## src/rtl/instruction_fetch_unit.sv

```systemverilog
// Fetch stage: owns the PC, captures imem words into the IF/ID register, and handles redirect, stall and halt.
// Optional issued-instruction counter is built only when FETCH_PERF_COUNT_EN is defined.
module instruction_fetch_unit #(
    parameter logic [31:0] RESET_PC   = 32'h0000_0000,
    parameter int          IMEM_WORDS = 32
) (
    input  logic        clock,
    input  logic        reset,
    output logic [31:0] imem_pc,
    input  logic [31:0] imem_instr,
    input  logic        redirect_valid,
    input  logic [31:0] redirect_target,
    output logic        if_valid,
    input  logic        id_ready,
    output logic [31:0] if_instr,
    output logic [31:0] if_pc,
    output logic        halted,
    output logic [31:0] fetch_count
);

    localparam logic [1:0] ST_BOOT = 2'd0;
    localparam logic [1:0] ST_RUN  = 2'd1;
    localparam logic [1:0] ST_HALT = 2'd2;

    // 33-bit bounds so a window touching the top of the address space cannot overflow.
    localparam logic [32:0] WIN_LO = {1'b0, RESET_PC};
    localparam logic [32:0] WIN_HI = WIN_LO + 33'(4 * IMEM_WORDS);

    logic [1:0]  state_q, state_d;
    logic [31:0] pc_q, pc_d;
    logic        valid_q, valid_d;
    logic [31:0] instr_q, instr_d;
    logic [31:0] ipc_q, ipc_d;

    logic [31:0] target_aligned;
    logic        in_window;

    assign target_aligned = redirect_target & ~32'h3;
    assign in_window      = ({1'b0, pc_q} >= WIN_LO) && ({1'b0, pc_q} < WIN_HI);

    always_comb begin
        state_d = state_q;
        pc_d    = pc_q;
        valid_d = valid_q;
        instr_d = instr_q;
        ipc_d   = ipc_q;
        case (state_q)
            ST_BOOT: begin
                state_d = ST_RUN;
                if (redirect_valid) pc_d = target_aligned;
            end
            ST_RUN: begin
                if (redirect_valid) begin
                    pc_d    = target_aligned;
                    valid_d = 1'b0;
                end else if (!valid_q || id_ready) begin
                    if (imem_instr == 32'h0 || !in_window) begin
                        valid_d = 1'b0;
                        state_d = ST_HALT;
                    end else begin
                        instr_d = imem_instr;
                        ipc_d   = pc_q;
                        valid_d = 1'b1;
                        pc_d    = pc_q + 32'd4;
                    end
                end
            end
            ST_HALT: begin
                if (redirect_valid) begin
                    pc_d    = target_aligned;
                    state_d = ST_RUN;
                end
            end
            default: state_d = ST_BOOT;
        endcase
    end

    always_ff @(posedge clock) begin
        if (reset) begin
            state_q <= ST_BOOT;
            pc_q    <= RESET_PC;
            valid_q <= 1'b0;
            instr_q <= 32'h0;
            ipc_q   <= 32'h0;
        end else begin
            state_q <= state_d;
            pc_q    <= pc_d;
            valid_q <= valid_d;
            instr_q <= instr_d;
            ipc_q   <= ipc_d;
        end
    end

    assign imem_pc  = pc_q;
    assign if_valid = valid_q;
    assign if_instr = instr_q;
    assign if_pc    = ipc_q;
    assign halted   = (state_q == ST_HALT);

`ifdef FETCH_PERF_COUNT_EN
    // Counts accepted handshakes, including one that coincides with a squashing redirect.
    logic        handshake;
    logic [31:0] count_q, count_d;

    assign handshake = valid_q && id_ready;
    assign count_d   = count_q + 32'd1;

    always_ff @(posedge clock) begin
        if (reset) begin
            count_q <= 32'h0;
        end else if (handshake) begin
            count_q <= count_d;
        end
    end

    assign fetch_count = count_q;
`else
    assign fetch_count = 32'h0;
`endif

endmodule

```

## config.mk

```make
export PLATFORM = asap7
export DESIGN_NAME = instruction_fetch_unit
export DESIGN_NICKNAME = d
export VERILOG_FILES = /design/src/rtl/instruction_fetch_unit.sv
export SDC_FILE = /design/constraint.sdc
export NUM_CORES = 1
export LEC_CHECK = 0
export BUFFER_PORTS_ARGS = -buffer_cell BUFx2_ASAP7_75t_R
export CAP_MARGIN = 0
export CORE_MARGIN = 1.5
export CORE_UTILIZATION = 45
export CORNER = BC
export DETAILED_ROUTE_END_ITERATION = 8
export GPL_ROUTABILITY_DRIVEN = 0
export PLACE_DENSITY = 0.74
export SLEW_MARGIN = 30
export SYNTH_ARGS = -nofsm -noshare
export SYNTH_HDL_FRONTEND = slang
export SYNTH_SLANG_ARGS = --single-unit
```

## constraint.sdc

```tcl
# times in ps, capacitances in fF
create_clock -name clock -period 479 [get_ports clock]
set_clock_uncertainty 10 [all_clocks]
set_input_delay 71.85 -clock clock [delete_from_list [all_inputs] [get_ports clock]]
set_output_delay 71.85 -clock clock [all_outputs]
set_load 1 [all_outputs]
```

## asap7_excerpts/config.mk

```make
# Excerpt of asap7/config.mk
# A value set with ?= is a default, which the design's own settings replace.
export DONT_USE_CELLS          = *x1p*_ASAP7* *xp*_ASAP7*
export DONT_USE_CELLS          += SDF* ICG*
export IO_PLACER_H             ?= M4
export IO_PLACER_V             ?= M5
export PLACE_DENSITY ?= 0.60
export MIN_ROUTING_LAYER       ?= M2
export MIN_CLK_ROUTING_LAYER   ?= M4
export MAX_ROUTING_LAYER       ?= M7
```

## asap7_excerpts/tech.lef

```lef
# Excerpt of asap7/lef/asap7_tech_1x_201209.lef
LAYER M2
  TYPE ROUTING ;
  DIRECTION HORIZONTAL ;
  WIDTH 0.018 ;
  PITCH 0.045 0.036 ;
END M2
LAYER M3
  TYPE ROUTING ;
  DIRECTION VERTICAL ;
  PITCH 0.036 ;
  WIDTH 0.018 ;
END M3
LAYER M4
  TYPE ROUTING ;
  DIRECTION HORIZONTAL ;
  PITCH 0.048 ;
  WIDTH 0.024 ;
END M4
LAYER M5
  TYPE ROUTING ;
  DIRECTION VERTICAL ;
  PITCH 0.048 ;
  WIDTH 0.024 ;
END M5
LAYER M6
  TYPE ROUTING ;
  DIRECTION HORIZONTAL ;
  PITCH 0.064 ;
  WIDTH 0.032 ;
END M6
LAYER M7
  TYPE ROUTING ;
  DIRECTION VERTICAL ;
  PITCH 0.064 ;
  WIDTH 0.032 ;
  TYPE ROUTING ;
  DIRECTION VERTICAL ;
END M7
# Excerpt of asap7/lef/asap7sc7p5t_28_R_1x_220121a.lef
SITE asap7sc7p5t
  CLASS CORE ;
  SIZE 0.054 BY 0.270 ;
END asap7sc7p5t
```

## asap7_excerpts/setRC.tcl

```tcl
# Excerpt of asap7/setRC.tcl
# kohm/um and fF/um, for estimates until the routed wires are extracted.
set_layer_rc -layer M2 -resistance 4.62311E-02 -capacitance 1.84542E-01
set_layer_rc -layer M3 -resistance 3.63251E-02 -capacitance 1.53955E-01
set_layer_rc -layer M4 -resistance 2.03083E-02 -capacitance 1.89434E-01
set_layer_rc -layer M5 -resistance 1.93005E-02 -capacitance 1.71593E-01
set_layer_rc -layer M6 -resistance 1.18619E-02 -capacitance 1.76146E-01
set_layer_rc -layer M7 -resistance 1.25311E-02 -capacitance 1.47030E-01
set_wire_rc -signal -resistance 3.23151E-02 -capacitance 1.73323E-01
set_wire_rc -clock -resistance 5.13971E-02 -capacitance 1.44549E-01
```

## asap7_excerpts/cells.lib

```liberty
/* Parts of the Liberty data used for synthesis and timing (excerpt, values as in the source). It
   holds, for a selection of cell families, the type with the most total area after synthesis of run
   1. Some cells of the worst setup path after layout of run 1 are included. Some of that path's
   arcs have their delay table, in full. Of an arc's conditions, only those that set its delay on
   the path are kept. The other tables are samples, cut to their first index points. All files have
   the units and conditions of the first. Everything else is left out. */
/* asap7/lib/NLDM/asap7sc7p5t_AO_RVT_FF_nldm_211120.lib.gz */
library (asap7sc7p5t_AO_RVT_FF_nldm_211120) {
  delay_model : table_lookup;
  capacitive_load_unit (1,ff);
  leakage_power_unit : "1pW";
  time_unit : "1ps";
  voltage_unit : "1V";
  input_threshold_pct_fall : 50;
  input_threshold_pct_rise : 50;
  nom_temperature : 0;
  nom_voltage : 0.77;
  output_threshold_pct_fall : 50;
  output_threshold_pct_rise : 50;
  slew_lower_threshold_pct_fall : 10;
  slew_lower_threshold_pct_rise : 10;
  slew_upper_threshold_pct_fall : 90;
  slew_upper_threshold_pct_rise : 90;
  operating_conditions (PVT_0P77V_0C) {
    process : 1;
    temperature : 0;
    voltage : 0.77;
  }
  lu_table_template (delay_template_7x7_x1) {
    variable_1 : input_net_transition;
    variable_2 : total_output_net_capacitance;
  }
  cell (AOI211x1_ASAP7_75t_R) {
    area : 0.17496;
    leakage_power () {
      value : 49.4074;
    }
    pin (Y) {
      direction : output;
      function : "(!A1 * !B * !C) + (!A2 * !B * !C)";
      max_capacitance : 46.08;
      timing () {
        related_pin : "B";
        timing_sense : negative_unate;
        timing_type : combinational;
        when : "(!A1 * A2 * !C)";
        cell_rise (delay_template_7x7_x1) {
          index_1 ("5, 10, 20, 40, 80, 160, 320");
          index_2 ("0.72, 1.44, 2.88, 5.76, 11.52, 23.04, 46.08");
          values ( \
            "9.34377, 12.1395, 17.6404, 28.5354, 50.2681, 93.6737, 180.503", \
            "10.4852, 13.2972, 18.8207, 29.7336, 51.4898, 94.9293, 181.749", \
            "12.3582, 15.5187, 21.1629, 32.1186, 53.8118, 97.3441, 184.162", \
            "15.0348, 18.7888, 25.3818, 36.9332, 58.7543, 102.183, 188.991", \
            "18.7279, 23.4425, 31.3286, 45.1184, 68.4211, 111.756, 198.486", \
            "24.017, 29.9978, 40.1711, 57.068, 84.7081, 131.072, 218.229", \
            "31.5209, 39.2544, 52.1239, 73.6015, 108.132, 162.845, 256.548" \
          );
        }
      }
    }
    pin (A1) {
      direction : input;
      capacitance : 0.91577;
    }
    pin (A2) {
      direction : input;
      capacitance : 0.997;
    }
    pin (B) {
      direction : input;
      capacitance : 0.975073;
    }
    pin (C) {
      direction : input;
      capacitance : 1.05968;
    }
  }
}
/* asap7/lib/NLDM/asap7sc7p5t_INVBUF_RVT_FF_nldm_220122.lib.gz */
library (asap7sc7p5t_INVBUF_RVT_FF_nldm_211120) {
  lu_table_template (delay_template_7x7_x1) {
    variable_1 : input_net_transition;
    variable_2 : total_output_net_capacitance;
  }
  cell (BUFx2_ASAP7_75t_R) {
    area : 0.0729;
    leakage_power () {
      value : 86.9786;
    }
    pin (Y) {
      direction : output;
      function : "A";
      max_capacitance : 92.16;
    }
    pin (A) {
      direction : input;
      capacitance : 0.577042;
    }
  }
  cell (BUFx3_ASAP7_75t_R) {
    area : 0.08748;
    pin (Y) {
      direction : output;
      function : "A";
      max_capacitance : 92.16;
      timing () {
        related_pin : "A";
        timing_sense : positive_unate;
        timing_type : combinational;
        cell_fall (delay_template_7x7_x1) {
          index_1 ("5, 10, 20, 40, 80, 160, 320");
          index_2 ("1.44, 2.88, 5.76, 11.52, 23.04, 46.08, 92.16");
          values ( \
            "12.1753, 13.7857, 16.5021, 21.2998, 30.376, 48.2728, 83.9723", \
            "13.7892, 15.4008, 18.1104, 22.91, 31.9999, 49.9048, 85.5989", \
            "16.8735, 18.4813, 21.196, 26.0084, 35.091, 52.977, 88.6855", \
            "21.4569, 23.1935, 26.0286, 30.9357, 40.0614, 57.9568, 93.6266", \
            "27.9178, 29.7985, 32.795, 37.8172, 47.0131, 64.9496, 100.498", \
            "36.7644, 38.8452, 42.1467, 47.4446, 56.6964, 74.5096, 110.114", \
            "49.6091, 51.953, 55.6697, 61.3955, 71.0156, 88.8578, 124.479" \
          );
        }
      }
    }
    pin (A) {
      direction : input;
      capacitance : 0.693513;
    }
  }
  cell (INVx1_ASAP7_75t_R) {
    area : 0.04374;
    leakage_power () {
      value : 32.6162;
    }
    pin (Y) {
      direction : output;
      function : "!A";
      max_capacitance : 46.08;
    }
    pin (A) {
      direction : input;
      capacitance : 0.683716;
    }
  }
}
/* asap7/lib/NLDM/asap7sc7p5t_SIMPLE_RVT_FF_nldm_211120.lib.gz */
library (asap7sc7p5t_SIMPLE_RVT_FF_nldm_250407) {
  lu_table_template (delay_template_7x7) {
    variable_1 : input_net_transition;
    variable_2 : total_output_net_capacitance;
  }
  cell (NOR2x1_ASAP7_75t_R) {
    area : 0.08748;
    cell_leakage_power : 45.8729;
    leakage_power () {
      value : 45.8729;
    }
    pin (Y) {
      direction : output;
      function : "(!A * !B)";
      max_capacitance : 46.08;
      timing () {
        related_pin : "B";
        timing_sense : negative_unate;
        timing_type : combinational;
        cell_fall (delay_template_7x7) {
          index_1 ("5, 10, 20, 40, 80, 160, 320");
          index_2 ("0.72, 1.44, 2.88, 5.76, 11.52, 23.04, 46.08");
          values ( \
            "5.76459, 7.58798, 11.061, 17.8188, 31.1867, 57.8425, 111.108", \
            "7.09374, 9.07232, 12.5792, 19.3799, 32.7821, 59.4597, 112.744", \
            "8.81029, 11.4265, 15.6103, 22.5113, 35.9617, 62.696, 115.993", \
            "11.1162, 14.5169, 20.0074, 28.5541, 42.3803, 69.1332, 122.453", \
            "14.1667, 18.6409, 25.8586, 37.1815, 54.4579, 82.1005, 135.469", \
            "18.2503, 24.149, 33.5791, 48.4299, 71.3225, 106.142, 161.47", \
            "23.5388, 31.4111, 43.8414, 63.4648, 93.5587, 139.744, 209.659" \
          );
        }
      }
    }
    pin (A) {
      direction : input;
      capacitance : 1.08944;
    }
    pin (B) {
      direction : input;
      capacitance : 1.10419;
    }
  }
}
/* asap7/lib/NLDM/asap7sc7p5t_SEQ_RVT_FF_nldm_220123.lib */
library (asap7sc7p5t_SEQ_RVT_FF_nldm_220123) {
  power_lut_template (passive_power_template_7x1) {
    variable_1 : input_transition_time;
  }
  cell (DFFHQNx1_ASAP7_75t_R) {
    area : 0.2916;
    leakage_power () {
      value : 150.698;
    }
    pin (QN) {
      direction : output;
      function : "IQN";
      max_capacitance : 46.08;
    }
    pin (CLK) {
      direction : input;
      capacitance : 0.52201;
      internal_power () {
        when : "(!D * !QN)";
        fall_power (passive_power_template_7x1) {
          index_1 ("5, 10");
          values ( \
            "0.729938, 0.724046" \
          );
        }
      }
    }
    pin (D) {
      direction : input;
      capacitance : 0.62135;
    }
    ff (IQN,IQNN) {
      clocked_on : "CLK";
      next_state : "!D";
    }
  }
}
```

# After elaboration in Yosys (flattened, before gate mapping)
# Index checks and enable logic that the tools add are counted.
[word_totals]
inputBits = 68
register_bits = 99
word_cells = 44
out_inout_bits = 130
[classes]
n_mux = 13
addsub = 1
reduce_logical = 13
magnitude_cmp = 1
n_eq_ne = 9
bitwise = 2
[op_table]
columns = ["operator", "count"]
rows = [
  ["two-way mux 32 bit", 4],
  ["one-hot mux 32 bit (2 select lines)", 1],
  ["adder 32 x 3 -> 32 bit, second input constant", 1],
  ["zero test 32 bit", 1],
  ["less-than comparator 32 x 8 -> 1 bit, second input constant", 1],
  ["AND reduction 4 bit", 3],
  ["two-way mux 2 bit", 4],
  ["inequality test 2 bit, second input constant", 4],
  ["inequality test 3 bit, second input constant", 2],
  ["one-hot mux 2 bit (3 select lines)", 1],
  ["nonzero test 2 bit", 2],
  ["two-way mux 1 bit", 3],
  ["== test 2 x 1 -> 1 bit, second input constant", 1],
  ["== test 2 bit, second input constant", 1],
  ["zero test 1 bit", 2],
  ["zero test 2 bit", 1],
  ["logical OR 1 bit", 2],
  ["inequality test 2 x 1 -> 1 bit, second input constant", 1],
  ["inverter 1 bit", 2],
  ["AND reduction 2 bit", 1],
  ["OR reduction 2 bit", 1],
]

# Longest topological paths before layout
# Gate-level depths: netlist of run 1.
[logic_depth]
word_depth = 7
depth_mapped = 9

# Least setup slack after synthesis of run 1
# Ideal clock, no wire load.
[synth_timing]
path_type = "input to register"
from = "input imem_instr[12]"
to = "register pc_q[13] (netlist: imem_pc[13])"
cell_stages = 7
required_time_ps = 453.8
n_path_buf = 1
arrival_ps = 243.0
setup_slack_ps = 210.8
setup_ps = 15.2
path_cell_list = "OR4x1 OR5x1 OR4x2 AO21x1 BUFx3 NAND2x2 OA211x2"
[synth_via]
elab_chain_len = 4
[synth_rtl]
columns = ["item", "line", "rtl"]
rows = [
  ["start, declared", "10", "input logic [31:0] imem_instr,"],
  ["zero test 32 bit", "57", "if (imem_instr == 32'h0 || !in_window) begin"],
  ["logical OR 1 bit", "57", ""],
  ["inequality test 3 bit (no line)", "--", ""],
  ["AND reduction 4 bit (no line)", "--", ""],
  ["end signal, assigned", "87", "pc_q <= pc_d;"],
  ["end, declared", "30", "logic [31:0] pc_q, pc_d;"],
]
# No other way between the ends.
# A chain may end at the register's enable or synchronous reset.

# Worst setup path after layout of run 1
[layout_timing]
from = "register state_q[0]"
to = "register ipc_q[6] (netlist: if_pc[6])"
[layout_via]
elab_chain_len = 2
[layout_rtl]
columns = ["item", "line", "rtl"]
rows = [
  ["start, declared", "29", "logic [1:0] state_q, state_d;"],
  ["start signal, assigned", "86", "state_q <= state_d;"],
  ["== test 2 x 1 -> 1 bit", "47", "case (state_q)"],
  ["AND reduction 4 bit (no line)", "--", ""],
  ["end signal, assigned", "90", "ipc_q <= ipc_d;"],
  ["end, declared", "33", "logic [31:0] ipc_q, ipc_d;"],
]
# No other way between the ends.

# Cells and area after synthesis of run 1, for the excerpt's cell types
[synth_cells_by_type]
columns = ["lib_cell", "count", "total_area_um2"]
rows = [
  ["DFFHQNx1", 95, 27.702],
  ["AOI211x1", 40, 6.998],
  ["INVx1", 99, 4.330],
  ["BUFx2", 57, 4.155],
  ["NOR2x1", 43, 3.762],
  ["BUFx3", 5, 0.437],
  ["types not in the excerpt (30)", 207, 21.914],
  ["total", 546, 69.299],
]

# Slew, load and delay along the final worst setup path of run 1
# With extracted wires. A load is pins plus wire; the timer also models wire resistance, so a delay can differ from the table's value at that load.
[layout_launch]
path_type = "register to register"
launch_clock_arrival_ps = 48.7
[layout_arcs]
columns = ["lib_cell", "arc", "edge_in_out", "input_wire_delay_ps", "in_slew_ps", "load_cap_fF", "arc_delay_ps", "out_arrival_ps"]
rows = [
  ["DFFHQNx1", "CLK to QN", "rise to rise", 0.0, 22.0, 5.97, 56.3, 105.0],
  ["INVx1", "A to Y", "rise to fall", 1.0, 44.4, 2.61, 18.1, 124.1],
  ["AND3x1", "A to Y", "fall to fall", 0.2, 23.1, 0.72, 14.8, 139.1],
  ["BUFx3", "A to Y", "fall to fall", 0.0, 6.8, 24.40, 29.2, 168.3],
  ["AND2x2", "B to Y", "fall to fall", 1.3, 48.1, 3.37, 27.9, 197.4],
  ["NAND3x2", "C to Y", "fall to rise", 0.4, 13.5, 32.29, 47.7, 245.6],
  ["BUFx6f", "A to Y", "rise to rise", 17.0, 128.7, 40.23, 37.6, 300.2],
  ["NOR2x1", "B to Y", "rise to fall", 19.3, 76.0, 1.07, 15.9, 335.4],
  ["AOI211x1", "B to Y", "fall to rise", 0.1, 19.4, 0.68, 12.1, 347.6],
]
[layout_capture]
arrival_ps = 347.6
required_time_ps = 507.4
setup_slack_ps = 159.8

==> key figures, run 1 <==
Finish
  • Most frequent cells in the layout: BUFx2, INVx1, DFFHQNx1
  • Fin cells: 782
  • Design Area, Final: 82.2 µm²
  • Diode count: 0
  • Multi-input logic area: 31.0 µm²
  • Most common cell after layout, fill and taps aside: BUFx2
  • Number of fill cells: 772
  • Area Growth Syn to Fin: 18.6%
  • Final core occ: 54.7%
  • Share of cells above drive strength 1: 34.4%
  • Register Area: 27.7 µm²
  • Post-layout nets: 755

Floorplan
  • Die width: 15.4 µm
  • Die ar.: 237 µm²
  • # rows: 45
  • Core area: 150 µm²
  • Initial Util: 46.1%
  • Die H: 15.4 µm
  • IO Pins: 198

Power
  • Sw Ratio: 24.9%
  • Net Switching: 170 µW
  • Clock share of power: 37.5%
  • Overall Power: 682 µW
  • Sequential Power Share: 47.5%
  • Cell-internal power: 512 µW
  • Lkg Pwr: 46.1 nW
  • Cell Pwr Density: 8290 nW/µm²
  • Comb power frac: 15.0%
  • Max IR drop VDD: 2.25 mV

GRT
  • Grt ovf: 0
  • First-pass GRT wire length: 2590 µm
  • GR Util All Layers: 8.30%
  • Largest net degree at the start of global routing: 49
  • Vias in the first global route: 4980

Worst setup path
  • CP Data Arrival Time: 348 ps
  • Crit path launch type: register
  • Critical Path RT: 507 ps
  • CP Class: reg -> reg
  • Crit end category: register
  • Crit path max fanout: 43

Route
  • DRT Pass-1 Iters: 4
  • Vias: 5291
  • WL per Instance: 2.09 µm
  • ANT nets after route: 0
  • Detailed Route WL: 1630 µm
  • Vias/cell: 6.77
  • 1st-iter DRT viols: 149
  • DR DRC count: 0

Place
  • Port Buffer Count: 159
  • DP Wirelength: 1250 µm
  • Dpl ws: 132 ps
  • Placed Instance Area: 79.5 µm²
  • Post-Place Cells: 766

Logic synthesis
  • Synth top area cells: DFFHQNx1, AOI211x1, INVx1, BUFx2, NOR2x1
  • Area fraction in compound gates after synthesis: 21.4%
  • Largest family of logic cells by synthesized area: simple AND/OR/NAND/NOR gates
  • Mapped Cells: 546
  • Synth Cell Area: 69.3 µm²
  • XOR/XNOR Fraction of Synth Area: 0.231%
  • Asr flop ratio synth: 0%
  • Synth top area share: 40.0%
  • Syn_area_per_cell: 0.127 µm²
  • Top_reg_cell synth: DFFHQNx1
  • Unique masters post-synth: 36
  • Post-synthesis simple-gate area fraction: 23.2%
  • Yosys warns: 1
  • Adder-cell share of the synthesized area: 0%
  • Register area share after synthesis: 40.0%
  • Synth area leader: DFFHQNx1
  • Synth Register Bits: 95

Clock network
  • Root buffer cell: BUFx4
  • Clock buffer count from CTS: 9
  • CTS resizes: 0
  • Post-CTS Hold Buffers: 0
  • Maximum level of the CTS H-tree: 3
  • Clk sinks: 95
  • Clock-pin slew on the worst setup and hold paths: 22 ps
  • CTS tree: done
  • Longest Clk Path Bufs: 2
  • Post-CTS Setup Bufs: 0
  • Worst skew pair latency: 49 ps

Timing
  • Worst slew pin tran: 158 ps
  • Setup ws final: 160 ps
  • Max_slew headroom: 50.7%
  • Worst hold slack: 26.4 ps
  • Pins over their slew limit: 0
  • Setup_tns: 0 ps
  • Fmax: 3.13 GHz
  • Crit path time final: 319 ps
  • Final setup viols: 0
  • Hold Vio Cnt, Final: 0
  • RSZ-0062 raised after global routing: false
  • Fin crit share: 66.6%

Status
  • Status: completed

Run
  • Max_cap viols: 0

Hold path
  • Hold WC Path Type: in -> reg
==> power by group through the flow <==
stage	Combinational (mW)	Clock, mW	Sequential (mW)
floorplan	0.0791	0	0.333
global placement	0.100	0	0.335
detailed placement	0.102	0	0.336
CTS	0.102	0.257	0.324
global route	0.107	0.266	0.324
finish	0.102	0.255	0.324
==> path summary, 6_finish.rpt <==
path | to | start | slack (ps) | cells past startpoint
max reg2reg | if_pc[6] | state_q[0] | 160 | 8
min | if_instr[24] | imem_instr[24] | 26 | 3
min reg2reg | if_instr[0] | if_instr[0] | 30 | 1
max | if_pc[6] | state_q[0] | 160 | 8
==> routing by layer <==
metal  part of all wire, %  wire, µm  vias to the layer above  track usage [%]
M1                       -         -                     2051                -
M2                      38       623                     2708             18.0
M3                      43       708                      420             15.1
M4                      12       203                      110             3.91
M5                     6.1        99                        2             3.73
M6                       0         0                        0                0
M7                       0         0                        -                0
==> registers in the layout, indices dropped and copies added, names as in the netlist <==
name / cells
state_q: 2
if_valid: 1
if_instr: 32
if_pc: 30
imem_pc: 30
==> synthesized netlist by cell type, types with 7 or more instances <==
cell type and count:
AND2x2 16, OR4x1 19, NOR2x1 43, OR5x1 9, OA211x2 12, NAND2x1 9
AO21x1 20, OA21x2 17, INVx1 99, OR3x1 14, AND3x1 36, OAI21x1 7
DFFHQNx1 95, AOI211x1 40, AND4x1 11, BUFx2 57
==> cells by family (layout without fill, tap and decap cells) <==
group / after synthesis / after routing
AO/OA/AOI/OAI: 111 / 111
buffers and inverters: 169 / 280
flip-flops: 95 / 95
AND/OR/NAND/NOR: 169 / 169
XOR/XNOR: 1 / 1
other: 1 / 36
==> critical path, stage by stage (launching register included) <==
cell and delay, ps:
DFFHQNx1 56, INVx1 18, AND3x1 15, BUFx3 29
AND2x2 28, NAND3x2 48, BUFx6f 38, NOR2x1 16
AOI211x1 12
==> layout make-up <==
type / instances / share of cell area, %
clock buffers: 15 / 3.23
clock inverters: 1 / 0.0887
inverters: 99 / 5.27
multi-input cells: 281 / 37.7
flip-flops and latches: 95 / 33.7
well taps: 90 / 3.19
tie cells: 36 / 1.92
repair buffers: 165 / 14.9
No activity file was read; power rests on OpenSTA's default activity.
==> run 2: changes to the inputs <==
Settings changed: PLACE_DENSITY 0.74 to 0.77.
Clock period 479 ps to 270 ps, I/O delays scaled along.
==> key figures, run 2 (same netlist as run 1, synthesis figures left out) <==
Finish
  • Most frequent cells in the layout: BUFx2, INVx1, DFFHQNx1
  • Diode count: 0
  • Post-layout nets: 799
  • Area Growth Syn to Fin: 22.2%
  • Design Area, Final: 84.7 µm²
  • Share of cells above drive strength 1: 38.3%
  • Max reg flops: 32
  • Most common cell after layout, fill and taps aside: BUFx2

Timing
  • Worst slew pin tran: 106 ps
  • Max_slew headroom: 66.9%
  • Final setup viols: 0
  • RSZ-0062 raised after global routing: false
  • Setup_tns: 0 ps
  • Fin crit share: 90.9%
  • Fmax: 4.07 GHz
  • Hold Vio Cnt, Final: 0
  • Pins over their slew limit: 0
  • Crit path time final: 245 ps

Power
  • Max IR drop VDD: 3.57 mV
  • Lkg Pwr: 48.1 nW
  • Cell Pwr Density: 12600 nW/µm²

GRT
  • First-pass GRT wire length: 2630 µm
  • GR Util All Layers: 8.44%
  • GR Util M4: 3.15%
  • Largest net degree at the start of global routing: 52
  • GR peak layer: M2
  • M3 Use GR: 16.0%
  • M2 usage: 18.1%
  • Vias in the first global route: 5102
  • Grt ovf: 0

Floorplan
  • Die H: 15.4 µm
  • IO Pins: 198
  • # rows: 45
  • Core area: 150 µm²
  • Die ar.: 237 µm²
  • Die width: 15.4 µm
  • Initial Util: 46.1%

Clock network
  • Longest Clk Path Bufs: 2
  • Root buffer cell: BUFx4
  • Clock buffer count from CTS: 9
  • Maximum level of the CTS H-tree: 3
  • Clk sinks: 95
  • CTS tree: done
  • Clock-pin slew on the worst setup and hold paths: 21 ps
  • Worst skew pair latency: 49 ps

Place
  • Port Buffer Count: 159
  • DP Wirelength: 1270 µm
  • Placed Instance Area: 80.7 µm²

Route
  • Vias: 5515
  • DRT Pass-1 Iters: 4
  • DR DRC count: 0
  • WL per Instance: 2.05 µm
  • Detailed Route WL: 1690 µm
  • 1st-iter DRT viols: 182
  • Vias/cell: 6.68
  • ANT nets after route: 0

Worst setup path
  • Crit path max-delay family: simple AND/OR/NAND/NOR gates
  • Slowest CP cell: DFFHQNx1
  • Critical path's largest stage delay: 50 ps
  • Crit path launch type: register
  • Crit end category: register
  • CP most frequent cell: AND4x1
  • CP Class: reg -> reg
  • Critical Path RT: 305 ps
  • CP Data Arrival Time: 281 ps
  • Crit-path cells: AND4x1, AND5x1, AND5x2, AO21x1, BUFx3, AND4x1, AOI211x1
  • Count of buffer and inverter cells on the critical path: 1
  • Crit path max fanout: 5

Hold path
  • Hold WC Path Type: in -> reg

Run
  • Max_cap viols: 0

Status
  • Status: completed
run 2: cell types whose count changed in the layout (fill, tap and decap cells not counted):
cell	delta
BUFx24	-3
BUFx3	+7
BUFx4f	+1
BUFx6f	+4
BUFx2	+33
BUFx12	-1
INVx5	+2
INVx3	+1
run 2: worst paths after layout:
kind,from,end,slack (ps),depth (start not counted)
min reg2reg,if_instr[15],if_instr[15],30,1
max,imem_pc[23],imem_pc[25],25,7
min,redirect_target[18],imem_pc[18],8,4
max reg2reg,imem_pc[23],imem_pc[25],25,7
run 2: per-stage QoR:
stage                     setup slack, ps  std cells  total power, mW  utilization, %  hold slack, ps
after floorplan                      33.1        581            0.731               -            29.0
after global placement               4.24        777            0.779            53.7            30.1
after detailed placement             4.19        777            0.782            53.7            30.0
after CTS                            27.5        826             1.07            56.4            5.14
after global routing                 20.4        826             1.10            56.4            4.15
final                                24.5        826             1.07            56.4            7.61
run 2: repair_timing:
item,4_1_cts,5_1_grt
setup buffers,0,0
gates resized for setup,0,0
hold buffers,33,0
hold endpoints to repair,33,0
setup endpoints to repair,0,0
run 2: per-layer routing:
layer | share of wire (%) | vias to the layer above | wire [µm]
M7 | 0 | - | 0
M6 | 0 | 0 | 0
M5 | 6.8 | 0 | 115
M4 | 11 | 127 | 189
M3 | 45 | 427 | 766
M2 | 37 | 2822 | 622
M1 | - | 2139 | -
run 2: power breakdown:
part           internal, mW  switching, mW
sequential            0.550         0.0198
clock                 0.113          0.185
combinational         0.103         0.0996
run 2: tightest hold or removal path, cell delays in order:
cell,delay (ps)
BUFx2,11
NOR2x1,7
AO221x1,16
INVx1,5
run 2: cell type report:
type                            instances  area (µm²)
Fill cell                             771        65.6
Clock inverter                          4       0.350
Tie cell                               36        1.57
Inverter                               99        4.33
Multi-Input combinational cell        281        31.0
Tap cell                               90        2.62
Clock buffer                           12        1.22
Sequential cell                        95        27.7
Timing Repair Buffer                  209        15.8
==> run 3: changes to the inputs <==
Settings changed: ABC_CLOCK_PERIOD_IN_PS set to 270, CORE_MARGIN 1.5 to not set, CORE_UTILIZATION 45 to 46, PLACE_DENSITY 0.77 to 0.78.
==> key figures, run 3 (same netlist as run 1, synthesis figures left out) <==
GRT
  • First-pass GRT wire length: 2570 µm
  • Grt ovf: 0
  • GR Util All Layers: 9.53%
  • Vias in the first global route: 5367
  • Largest net degree at the start of global routing: 52

Power
  • Overall Power: 1.19 mW
  • Sequential Power Share: 48.0%
  • Max IR drop VDD: 3.98 mV
  • Clock share of power: 34.9%
  • Cell Pwr Density: 13800 nW/µm²
  • Lkg Pwr: 49.9 nW
  • Sw Ratio: 26.3%
  • Cell-internal power: 875 µW
  • Comb power frac: 17.1%
  • Net Switching: 313 µW

Route
  • ANT nets after route: 0
  • Detailed Route WL: 1610 µm
  • WL per Instance: 1.93 µm
  • Vias: 5499
  • DR DRC count: 0
  • DRT Pass-1 Iters: 4
  • 1st-iter DRT viols: 147
  • Vias/cell: 6.62

Clock network
  • Post-CTS Setup Bufs: 0
  • CTS tree: done
  • Longest Clk Path Bufs: 2
  • Clock buffer count from CTS: 9
  • Root buffer cell: BUFx4
  • Clk sinks: 95
  • Clock-pin slew on the worst setup and hold paths: 22 ps
  • Worst skew pair latency: 49 ps
  • CTS resizes: 0
  • Maximum level of the CTS H-tree: 3

Worst setup path
  • CP most frequent cell: AND4x1
  • Crit path max-delay family: simple AND/OR/NAND/NOR gates
  • Critical Path RT: 305 ps
  • Crit path launch type: register
  • CP Class: reg -> reg
  • Count of buffer and inverter cells on the critical path: 1
  • Critical path's largest stage delay: 52 ps
  • Slowest CP cell: DFFHQNx1
  • CP Data Arrival Time: 280 ps
  • Crit path max fanout: 5
  • Crit end category: register
  • Crit-path cells: AND4x1, AND5x1, AND5x2, AO21x1, BUFx3, AND4x1, AOI211x1

Timing
  • Worst slew pin tran: 115 ps
  • Fin crit share: 90.8%
  • Max_slew headroom: 64.2%
  • Crit path time final: 245 ps
  • Worst hold slack: 3.38 ps
  • Pins over their slew limit: 0
  • Setup_tns: 0 ps
  • RSZ-0062 raised after global routing: false
  • Final setup viols: 0
  • Fmax: 4.08 GHz
  • Hold Vio Cnt, Final: 0

Floorplan
  • Die ar.: 204 µm²
  • Initial Util: 46.7%
  • Die width: 14.3 µm
  • Die H: 14.3 µm
  • # rows: 45
  • Core area: 148 µm²
  • IO Pins: 198

Finish
  • Diode count: 0
  • Area Growth Syn to Fin: 24.2%
  • Max reg flops: 32
  • Share of cells above drive strength 1: 38.7%
  • Most common cell after layout, fill and taps aside: BUFx2
  • Most frequent cells in the layout: BUFx2, INVx1, DFFHQNx1
  • Number of fill cells: 745
  • Post-layout nets: 804

Status
  • Status: completed

Place
  • Port Buffer Count: 159
  • DP Wirelength: 1180 µm

Run
  • Max_cap viols: 0

Hold path
  • Hold WC Path Type: in -> reg
==> run 3: cell count changes in the layout (fill, tap and decap cells not counted) <==
cell,change
BUFx12,+1
INVx5,-2
BUFx2,-1
INVx6,+2
BUFx4f,-1
BUFx3,+4
BUFx24,+2
INVx3,-1
BUFx6f,+1
==> run 3: routing by layer <==
layer / wire, µm / track usage (%) / vias up
M7: 0 / 0 / -
M6: 0 / 0 / 0
M5: 88 / 4.18 / 0
M4: 177 / 3.37 / 115
M3: 750 / 18.6 / 447
M2: 589 / 20.4 / 2788
M1: - / - / 2149
==> run 3: power by group through the flow <==
stage          logic (mW)  clock network, mW  registers (mW)
5_1_grt             0.213              0.433           0.571
3_3_place_gp        0.190                  0           0.590
6_report            0.204              0.415           0.570
3_5_place_dp        0.192                  0           0.591
2_1_floorplan       0.140                  0           0.590
4_1_cts             0.203              0.420           0.569
==> run 3: worst reg2reg max path, delay by kind of cell (launching register included) <==
family	cells	stage delay, ps
buf+inv	1	23
compound gates	2	39
flops	1	52
simple gates	4	118
==> run 3: final cells by class <==
type                       instances  area [µm²]  share of cell area, %
multi-input combinational        281        31.0                   36.1
clock inverter                     3       0.306                  0.356
tap                               90        2.62                   3.05
timing repair buffer             214        16.3                   19.0
tie                               36        1.57                   1.83
inverter                          99        4.33                   5.03
sequential                        95        27.7                   32.2
clock buffer                      13        2.14                   2.49
==> run 3: final timing paths <==
check / startpoint / slack (ps) / cells after the start / end
max: imem_pc[8] / 25 / 7 / imem_pc[25]
min: reset / 3 / 2 / if_valid
max reg2reg: imem_pc[8] / 25 / 7 / imem_pc[25]
min reg2reg: if_instr[7] / 30 / 1 / if_instr[7]
==> run 3: what timing repair did <==
action / 4_1_cts / 5_1_grt
endpoints found under the hold margin: 33 / 0
setup endpoints to repair: 0 / 0
hold buffers: 33 / 0
==> run 3: through the flow <==
stage          cells  setup WS [ps]  util (%)  cell area, µm²
2_1_floorplan    581           33.1         -            70.8
3_3_place_gp     782           4.61      54.7            81.2
3_5_place_dp     782           4.74      54.7            81.2
4_1_cts          831           27.1      58.0            86.0
5_1_grt          831           22.1      58.0            86.0
6_report         831           24.7      58.0            86.0
